$ cat src/rtl/mandelbrot_pkg.sv
// Shared types and sizing for the Mandelbrot frame pipeline.
package mandelbrot_pkg;

  localparam int unsigned INTEGER_BITS    = 8;
  localparam int unsigned FRACTIONAL_BITS = 24;
  localparam int unsigned DATA_WIDTH      = INTEGER_BITS + FRACTIONAL_BITS;
  localparam int unsigned MAX_ITER_WIDTH  = 16;
  localparam int unsigned COORD_WIDTH     = 11;

  typedef logic signed [DATA_WIDTH-1:0] fixed_t;
  typedef logic [MAX_ITER_WIDTH-1:0]    iter_t;
  typedef logic [COORD_WIDTH-1:0]       coord_t;

  typedef enum logic [2:0] {
    S_IDLE,
    S_ISSUE,
    S_WAIT,
    S_OUTPUT,
    S_FINISH
  } sched_state_t;

endpackage

$ cat src/rtl/mandelbrot_raster_counter.sv
// Raster-order pixel counters with incremental Q-format coordinate stepping.
module mandelbrot_raster_counter #(
  parameter int unsigned DATA_WIDTH  = mandelbrot_pkg::DATA_WIDTH,
  parameter int unsigned COORD_WIDTH = mandelbrot_pkg::COORD_WIDTH
) (
  input  logic                         clk_i,
  input  logic                         rst_i,
  input  logic                         load,
  input  logic                         advance,
  input  logic [COORD_WIDTH-1:0]       width,
  input  logic [COORD_WIDTH-1:0]       height,
  input  logic signed [DATA_WIDTH-1:0] x_min,
  input  logic signed [DATA_WIDTH-1:0] y_max,
  input  logic signed [DATA_WIDTH-1:0] step,
  output logic [COORD_WIDTH-1:0]       px,
  output logic [COORD_WIDTH-1:0]       py,
  output logic signed [DATA_WIDTH-1:0] cur_x,
  output logic signed [DATA_WIDTH-1:0] cur_y,
  output logic                         last
);

  logic [COORD_WIDTH-1:0]       width_q;
  logic [COORD_WIDTH-1:0]       height_q;
  logic signed [DATA_WIDTH-1:0] x_min_q;
  logic signed [DATA_WIDTH-1:0] step_q;
  logic                         row_end;

  assign row_end = (px == width_q - COORD_WIDTH'(1));
  assign last    = row_end && (py == height_q - COORD_WIDTH'(1));

  // Row starts reload cur_x from x_min so stepping error never carries across rows.
  always_ff @(posedge clk_i or posedge rst_i) begin
    if (rst_i) begin
      width_q  <= '0;
      height_q <= '0;
      x_min_q  <= '0;
      step_q   <= '0;
      px       <= '0;
      py       <= '0;
      cur_x    <= '0;
      cur_y    <= '0;
    end else if (load) begin
      width_q  <= width;
      height_q <= height;
      x_min_q  <= x_min;
      step_q   <= step;
      px       <= '0;
      py       <= '0;
      cur_x    <= x_min;
      cur_y    <= y_max;
    end else if (advance) begin
      if (!row_end) begin
        px    <= px + COORD_WIDTH'(1);
        cur_x <= cur_x + step_q;
      end else begin
        px    <= '0;
        py    <= py + COORD_WIDTH'(1);
        cur_x <= x_min_q;
        cur_y <= cur_y - step_q;
      end
    end
  end

endmodule

$ cat src/rtl/mandelbrot_pixel_scheduler.sv
// Frame sequencer: issues one pixel job at a time to the iteration core and
// forwards each result, tagged with its coordinates, over valid/ready.
module mandelbrot_pixel_scheduler #(
  parameter int unsigned DATA_WIDTH     = mandelbrot_pkg::DATA_WIDTH,
  parameter int unsigned MAX_ITER_WIDTH = mandelbrot_pkg::MAX_ITER_WIDTH,
  parameter int unsigned COORD_WIDTH    = mandelbrot_pkg::COORD_WIDTH
) (
  input  logic                         clk_i,
  input  logic                         rst_i,
  input  logic                         frame_start_i,
  input  logic [COORD_WIDTH-1:0]       width_i,
  input  logic [COORD_WIDTH-1:0]       height_i,
  input  logic signed [DATA_WIDTH-1:0] x_min_i,
  input  logic signed [DATA_WIDTH-1:0] y_max_i,
  input  logic signed [DATA_WIDTH-1:0] step_i,
  input  logic [MAX_ITER_WIDTH-1:0]    max_iter_i,
  output logic                         core_start_o,
  output logic signed [DATA_WIDTH-1:0] core_x0_o,
  output logic signed [DATA_WIDTH-1:0] core_y0_o,
  output logic [MAX_ITER_WIDTH-1:0]    core_max_iter_o,
  input  logic [MAX_ITER_WIDTH-1:0]    core_iter_i,
  input  logic                         core_done_i,
  output logic                         pix_valid_o,
  input  logic                         pix_ready_i,
  output logic [COORD_WIDTH-1:0]       pix_x_o,
  output logic [COORD_WIDTH-1:0]       pix_y_o,
  output logic [MAX_ITER_WIDTH-1:0]    pix_iter_o,
  output logic                         pix_last_o,
  output logic                         busy_o,
  output logic                         frame_done_o
);

  import mandelbrot_pkg::*;

  sched_state_t state_q;
  sched_state_t state_d;

  logic                         load;
  logic                         advance;
  logic                         capture;
  logic [COORD_WIDTH-1:0]       px;
  logic [COORD_WIDTH-1:0]       py;
  logic signed [DATA_WIDTH-1:0] cur_x;
  logic signed [DATA_WIDTH-1:0] cur_y;
  logic                         last;

  logic [MAX_ITER_WIDTH-1:0]    max_iter_q;
  logic [COORD_WIDTH-1:0]       pix_x_q;
  logic [COORD_WIDTH-1:0]       pix_y_q;
  logic [MAX_ITER_WIDTH-1:0]    pix_iter_q;
  logic                         pix_last_q;

  mandelbrot_raster_counter #(
    .DATA_WIDTH (DATA_WIDTH),
    .COORD_WIDTH(COORD_WIDTH)
  ) u_raster (
    .clk_i  (clk_i),
    .rst_i  (rst_i),
    .load   (load),
    .advance(advance),
    .width  (width_i),
    .height (height_i),
    .x_min  (x_min_i),
    .y_max  (y_max_i),
    .step   (step_i),
    .px     (px),
    .py     (py),
    .cur_x  (cur_x),
    .cur_y  (cur_y),
    .last   (last)
  );

  always_ff @(posedge clk_i or posedge rst_i) begin
    if (rst_i) begin
      state_q <= S_IDLE;
    end else begin
      state_q <= state_d;
    end
  end

  always_comb begin
    state_d = state_q;
    load    = 1'b0;
    advance = 1'b0;
    capture = 1'b0;
    unique case (state_q)
      S_IDLE: begin
        if (frame_start_i) begin
          load    = 1'b1;
          state_d = ((width_i == '0) || (height_i == '0)) ? S_FINISH : S_ISSUE;
        end
      end
      S_ISSUE: begin
        state_d = S_WAIT;
      end
      S_WAIT: begin
        if (core_done_i) begin
          capture = 1'b1;
          state_d = S_OUTPUT;
        end
      end
      S_OUTPUT: begin
        if (pix_ready_i) begin
          if (pix_last_q) begin
            state_d = S_FINISH;
          end else begin
            advance = 1'b1;
            state_d = S_ISSUE;
          end
        end
      end
      S_FINISH: begin
        state_d = S_IDLE;
      end
      default: begin
        state_d = S_IDLE;
      end
    endcase
  end

  always_ff @(posedge clk_i or posedge rst_i) begin
    if (rst_i) begin
      max_iter_q <= '0;
      pix_x_q    <= '0;
      pix_y_q    <= '0;
      pix_iter_q <= '0;
      pix_last_q <= 1'b0;
    end else begin
      if (load) begin
        max_iter_q <= max_iter_i;
      end
      if (capture) begin
        pix_x_q    <= px;
        pix_y_q    <= py;
        pix_iter_q <= core_iter_i;
        pix_last_q <= last;
      end
    end
  end

  // cur_x/cur_y only move on accept, so they already hold the job stable from ISSUE onward.
  assign core_start_o    = (state_q == S_ISSUE);
  assign core_x0_o       = cur_x;
  assign core_y0_o       = cur_y;
  assign core_max_iter_o = max_iter_q;

  assign pix_valid_o  = (state_q == S_OUTPUT);
  assign pix_x_o      = pix_x_q;
  assign pix_y_o      = pix_y_q;
  assign pix_iter_o   = pix_iter_q;
  assign pix_last_o   = pix_last_q;

  assign busy_o       = (state_q != S_IDLE);
  assign frame_done_o = (state_q == S_FINISH);

endmodule

$ cat config.mk
export PLATFORM = asap7
export DESIGN_NAME = mandelbrot_pixel_scheduler
export DESIGN_NICKNAME = d
export VERILOG_FILES = /design/src/rtl/mandelbrot_pkg.sv /design/src/rtl/mandelbrot_raster_counter.sv /design/src/rtl/mandelbrot_pixel_scheduler.sv
export SDC_FILE = /design/constraint.sdc
export NUM_CORES = 1
export LEC_CHECK = 0
export BUFFER_PORTS_ARGS = -buffer_cell BUFx2_ASAP7_75t_R
export CAP_MARGIN = 20
export CORE_MARGIN = 0.5
export CORE_UTILIZATION = 55
export CORNER = BC
export CTS_BUF_LIST = BUFx16f_ASAP7_75t_R
export CTS_CLUSTER_SIZE = 10
export DETAILED_ROUTE_END_ITERATION = 7
export GPL_ROUTABILITY_DRIVEN = 0
export PLACE_DENSITY = 0.79
export SYNTH_ARGS = -nofsm -noshare
export SYNTH_HDL_FRONTEND = slang
export SYNTH_SLANG_ARGS = --single-unit
$ cat constraint.sdc
# times in ps, capacitances in fF
create_clock -name clk_i -period 1075 [get_ports clk_i]
set_input_delay 215 -clock clk_i [delete_from_list [all_inputs] [get_ports clk_i]]
set_output_delay 215 -clock clk_i [all_outputs]
set_load 2 [all_outputs]
==> results of run 1 <==
## critical path, delay by kind of cell
kind | cells | cell delay (ps)
buffers and inverters | 1 | 27
AO/OA/AOI/OAI | 3 | 105
AND/OR/NAND/NOR | 3 | 252
## per-stage QoR
step / hold WS [ps] / worst slack (ps) / util
finish: 43.4 / 482 / 0.642
global route: 45.2 / 462 / 0.642
CTS: 43.0 / 499 / 0.642
detailed placement: 42.8 / 438 / 0.622
global placement: 40.9 / 439 / 0.622
floorplan: 39.4 / 423 / -
## worst paths after layout
path                       slack [ps]                            from  depth (start not counted)                         endpoint
max in group asynchronous         737                           rst_i                          3  core_max_iter_o[12]$_DFFE_PP0P_
min in group asynchronous         181                           rst_i                          2  u_raster.width_q[9]$_DFFE_PP0P_
hold / removal                     43  u_raster.cur_y[31]$_DFFE_PP0P_                          1   u_raster.cur_y[31]$_DFFE_PP0P_
hold reg to reg                    43  u_raster.cur_y[31]$_DFFE_PP0P_                          1   u_raster.cur_y[31]$_DFFE_PP0P_
setup / recovery                  482                   frame_start_i                          7       u_raster.py[3]$_DFFE_PP0P_
setup reg to reg                  535          state_q[0]$_DFFE_PP0P_                          7       u_raster.py[3]$_DFFE_PP0P_
## layout by cell type (no fill, tap or decap), drive strengths merged, types with 72 or more instances in the layout
cell and n:
BUF 309, NAND2 167, AO21 108, AND2 72, XNOR2 96, OR2 114
INV 183, OA21 209, DFFASRHQN 230, TIEHI 230
## layer usage
metal / vias up / routed length, um / track usage
M7: - / 0 / 0
M6: 0 / 4 / 0
M5: 2 / 175 / 0.0257
M4: 208 / 659 / 0.0336
M3: 1316 / 2810 / 0.292
M2: 9754 / 1810 / 0.304
M1: 6566 / - / -
## report_power, final
| part | internal (W) | leakage (nW) | switching, W | total (W) |
|---|---|---|---|---|
| registers | 0.000536 | 27.4 | 0.000198 | 0.000735 |
| logic | 0.000977 | 124 | 0.000730 | 0.00171 |
| clock network | 0.000221 | 8.68 | 0.000134 | 0.000355 |
## area by class of cell
class,instances,area share
Timing Repair Buffer,283,0.0765
Sequential cell,230,0.320
Inverter,183,0.0296
Multi-Input combinational cell,1223,0.489
Tie cell,230,0.0369
Clock inverter,1,0.00139
Tap cell,152,0.0163
Clock buffer,26,0.0306
## state kept, by name, indices dropped and copies added (netlist names), 16 cells and up
signal,flops
pix_iter_o,16
u_raster.cur_y,32
u_raster.x_min_q,32
u_raster.cur_x,32
core_max_iter_o,16
u_raster.step_q,32
## cell families (layout without fill, tap and decap cells)
| logic type | Yosys count | after routing | share of synthesized area |
|---|---|---|---|
| compound gates | 531 | 531 | 0.246 |
| simple gates | 505 | 505 | 0.194 |
| buf+inv | 293 | 493 | 0.0713 |
| flops | 230 | 230 | 0.368 |
| xor+xnor | 139 | 139 | 0.0941 |
| fa+ha+maj | 48 | 48 | 0.0272 |
| other cells | 1 | 230 | 0.000184 |
==> results_dict.tcl, run 1 <==
set metrics [dict create \
    synth-seq-area-share 0.368 \
    async_flop_share 1.00 \
    area_delta_synth_final_pct 14.9 \
    regArea_sq_um 87.2 \
    power.density_mw_per_mm2 10300 \
    cp-start-kind "input port" \
    fp.coreArea_sq_um 424 \
    synth_most_common_cell "DFFASRHQNx1" \
    cts_tree "built" \
    worst_clock_skew_ps 7.17 \
    grt_setup_unrepaired "no" \
    dr_total_vias 17846 \
    clock-sinks 230 \
    postCtsSetupBuffers 0 \
    crit_chain "BUFx2 > AND2x2 > NOR2x1 > AO21x2 > OR4x1 > AO21x1 > OAI21x1" \
    port_buffers 277 \
    cts_made_buffers 26 \
    critPathMaxStageDelay_ps 133 \
    fin_tns_setup_ps 0 \
    antennaDiodeCount 0 \
    ant_nets 0 \
    first_global_vias 16420 \
    ctsHoldBuffers 0 \
    row_count 76 \
    synth_area_sq_um 237 \
    cts_resized 0 \
    endpoint_kind "register" \
    fin_crit_sh 0.552 \
    fin_area_sq_um 273 \
    syn-instance-count 1747 \
    tightestPinTransition_ps 289 \
    ys_ff_latch 230 \
    dpl_cell_area_sq_um 264 \
    wl_per_cell_um 2.34 \
    finalPower_w 0.00280 \
    stdcell_count 2328 \
    nets 2334 \
    worstSkewPairLatency_ps 61 \
    period_needed_ps 593 \
    cp_max_fo 60 \
    slew_headroom 0.0982 \
    yosys-top-cells-area "DFFASRHQNx1 37%, OA21x2 9.0%, XNOR2x2 6.4%" \
    dp_hpwl_um 4060 \
    synth_top_area_cell "DFFASRHQNx1" \
    fmax_mhz 1690 \
    worstPathArrival_ps 633 \
    finalHoldViolCount 0 \
    multi_input_area_sq_um 133 \
    outcome "complete, no violations" \
    drive_gt1_frac 0.448 \
    criticalPathCategory "input port to register" \
    maxCapViolCount 0 \
    routed_wirelength_um 5450 \
    io_pins 278 \
    clockBufferDepth 3 \
    cts_root_buffer "BUFx16f" \
    worstPathRequired_ps 1115 \
    initialDrtViolationCount 550 \
    grt_max_degree 115 \
    htreeDepth 1 \
    syn_avg_cell_area_sq_um 0.136 \
    grt_remaining_overflow 0 \
    die_x_um 21.8 \
    vias_per_cell 7.67 \
    place_inst 2301 \
    drc 0 \
    synth_commonest_cells "230 x DFFASRHQNx1, 209 x OA21x2, 180 x INVx1" \
    start_util 0.559 \
    track_usage 0.135 \
    setup_viol 0 \
    die-area_sq_um 474 \
    yosys_warnings 1 \
    slowest_stage "NOR2x1" \
    path_clk_slew_ps 8 \
    yosysUniqueCellTypes 48 \
    hold_class "register to register" \
    ir_drop_mv 3.33 \
    slew_viol_final 0 \
    synth-main-ff-cell "DFFASRHQNx1" \
    p_leak_nw 160 \
    fill_cells 2281 \
    dr.pass1.iters 4 \
    yosysTopAreaCellShare 0.368 \
    grt_pass1_wl_um 8390 \
    die_h_um 21.8 \
]
Note: power is estimated with default switching activity, not from simulation.
==> inputs of run 2 (changes only) <==
==> constraint.sdc (replaced) <==
# times in ps, capacitances in fF
create_clock -name clk_i -period 580 [get_ports clk_i]
set_input_delay 116 -clock clk_i [delete_from_list [all_inputs] [get_ports clk_i]]
set_output_delay 116 -clock clk_i [all_outputs]
set_load 2 [all_outputs]
==> run 2 against run 1 <==
- combinational power is 85% higher
- die area stayed put
- worst setup slack worse by 300 ps
- sequential share of layout area is 0.055 points lower
- critical path type is now register to register
==> results_dict.tcl, run 2 (synthesized netlist as in run 1, its figures left out) <==
set metrics [dict create \
    cts_resized 0 \
    path_clk_slew_ps 8 \
    grt_remaining_overflow 0 \
    die_h_um 21.8 \
    row_count 76 \
    wl_per_cell_um 2.33 \
    clock-sinks 230 \
    die_x_um 21.8 \
    cp-start-kind "register" \
    initialDrtViolationCount 484 \
    fill_cells 2315 \
    fin_area_sq_um 273 \
    fp.coreArea_sq_um 424 \
    dp_hpwl_um 4010 \
    worst_clock_skew_ps 6.30 \
    slew_headroom 0.238 \
    ant_nets 0 \
    cp_max_fo 30 \
    cts_tree "built" \
    cts_made_buffers 26 \
    io_pins 278 \
    fin_crit_sh 0.679 \
    fmax_mhz 2540 \
    endpoint_kind "register" \
    final_cell_mix "277 x BUFx2, 230 x DFFASRHQNx1, 230 x TIEHIx1" \
    clockBufferDepth 3 \
    maxCapViolCount 0 \
    period_needed_ps 394 \
    dpl_cell_area_sq_um 264 \
    worstPathRequired_ps 621 \
    worstSkewPairLatency_ps 60 \
    start_util 0.559 \
    routed_wirelength_um 5420 \
    cts_root_buffer "BUFx16f" \
    whs_path_depth 1 \
    postCtsSetupBuffers 0 \
    tightestPinTransition_ps 244 \
    hold_class "register to register" \
    port_buffers 277 \
    drive_gt1_frac 0.449 \
    antennaDiodeCount 0 \
    grt_max_degree 114 \
    ir_drop_mv 4.67 \
    grt_pass1_wl_um 8440 \
    final_common_cell "BUFx2" \
    first_global_vias 16643 \
    ctsHoldBuffers 0 \
    die-area_sq_um 474 \
    drc 0 \
    fin_tns_setup_ps 0 \
    finalHoldViolCount 0 \
    nets 2338 \
    grt_setup_unrepaired "no" \
    dr_total_vias 17970 \
    vias_per_cell 7.71 \
    dr.pass1.iters 4 \
    outcome "complete, no violations" \
    power.density_mw_per_mm2 19000 \
    criticalPathCategory "register to register" \
    htreeDepth 1 \
    area_delta_synth_final_pct 15.1 \
    ff2ff_path_depth 9 \
    setup_viol 0 \
    worstPathArrival_ps 434 \
    track_usage 0.135 \
    slew_viol_final 0 \
    p_leak_nw 161 \
]
==> run 2: cell count changes in the layout (fill, tap and decap cells not counted) <==
cell        change
BUFx6f          +3
BUFx16f         +1
BUFx3           +1
CKINVDCx12      -1
==> run 2: layer usage <==
| metal | track usage | wire, um |
|---|---|---|
| M6 | 0 | 0 |
| M3 | 0.288 | 2760 |
| M4 | 0.0363 | 689 |
| M7 | 0 | 0 |
| M2 | 0.307 | 1800 |
| M5 | 0.0284 | 164 |
==> run 2: power breakdown <==
part           switching [W]  leakage, nW  internal (W)  total [W]
Sequential          0.000367         27.4      0.000994    0.00136
Clock               0.000246         8.81      0.000422   0.000667
Combinational        0.00135          125       0.00181    0.00316
Total                0.00197          161       0.00322    0.00519
==> run 2: worst max-delay path: stages, from the launching register on <==
cell	delay [ps]
DFFASRHQNx1	50
AND4x2	38
AND3x1	28
AND2x2	19
XNOR2x2	23
NOR2x1	11
AND5x2	47
AO21x2	70
OA211x2	57
AOI21x1	10
==> run 2: stage by stage <==
stage	utilization	hold WS, ps	setup WS (ps)	power [W]	instances
5_1_grt	0.643	42.8	177	0.00535	2332
3_5_place_dp	0.623	41.6	194	0.00450	2305
2_1_floorplan	-	39.4	27.3	0.00411	1976
6_report	0.643	41.8	186	0.00519	2332
3_3_place_gp	0.623	40.5	196	0.00447	2305
4_1_cts	0.643	41.8	191	0.00518	2332
==> run 2: path summary, 6_finish.rpt <==
kind,start,to,slack [ps]
worst max-delay path,u_raster.width_q[2]$_DFFE_PP0P_,u_raster.cur_y[6]$_DFFE_PP0P_,186
worst min-delay path,u_raster.cur_y[31]$_DFFE_PP0P_,u_raster.cur_y[31]$_DFFE_PP0P_,42
worst max register to register,u_raster.width_q[2]$_DFFE_PP0P_,u_raster.cur_y[6]$_DFFE_PP0P_,186
worst min register to register,u_raster.cur_y[31]$_DFFE_PP0P_,u_raster.cur_y[31]$_DFFE_PP0P_,42
max in group asynchronous,rst_i,u_raster.cur_x[11]$_DFFE_PP0P_,372
min in group asynchronous,rst_i,u_raster.width_q[8]$_DFFE_PP0P_,73
==> run 2: cell type report <==
type	count	area, sq um	share of cell area
tap	152	4.43	0.0162
timing repair buffer	287	21.4	0.0782
clock buffer	27	8.66	0.0317
multi-input combinational	1223	133	0.488
inverter	183	8.08	0.0296
sequential	230	87.2	0.319
tie	230	10.1	0.0369
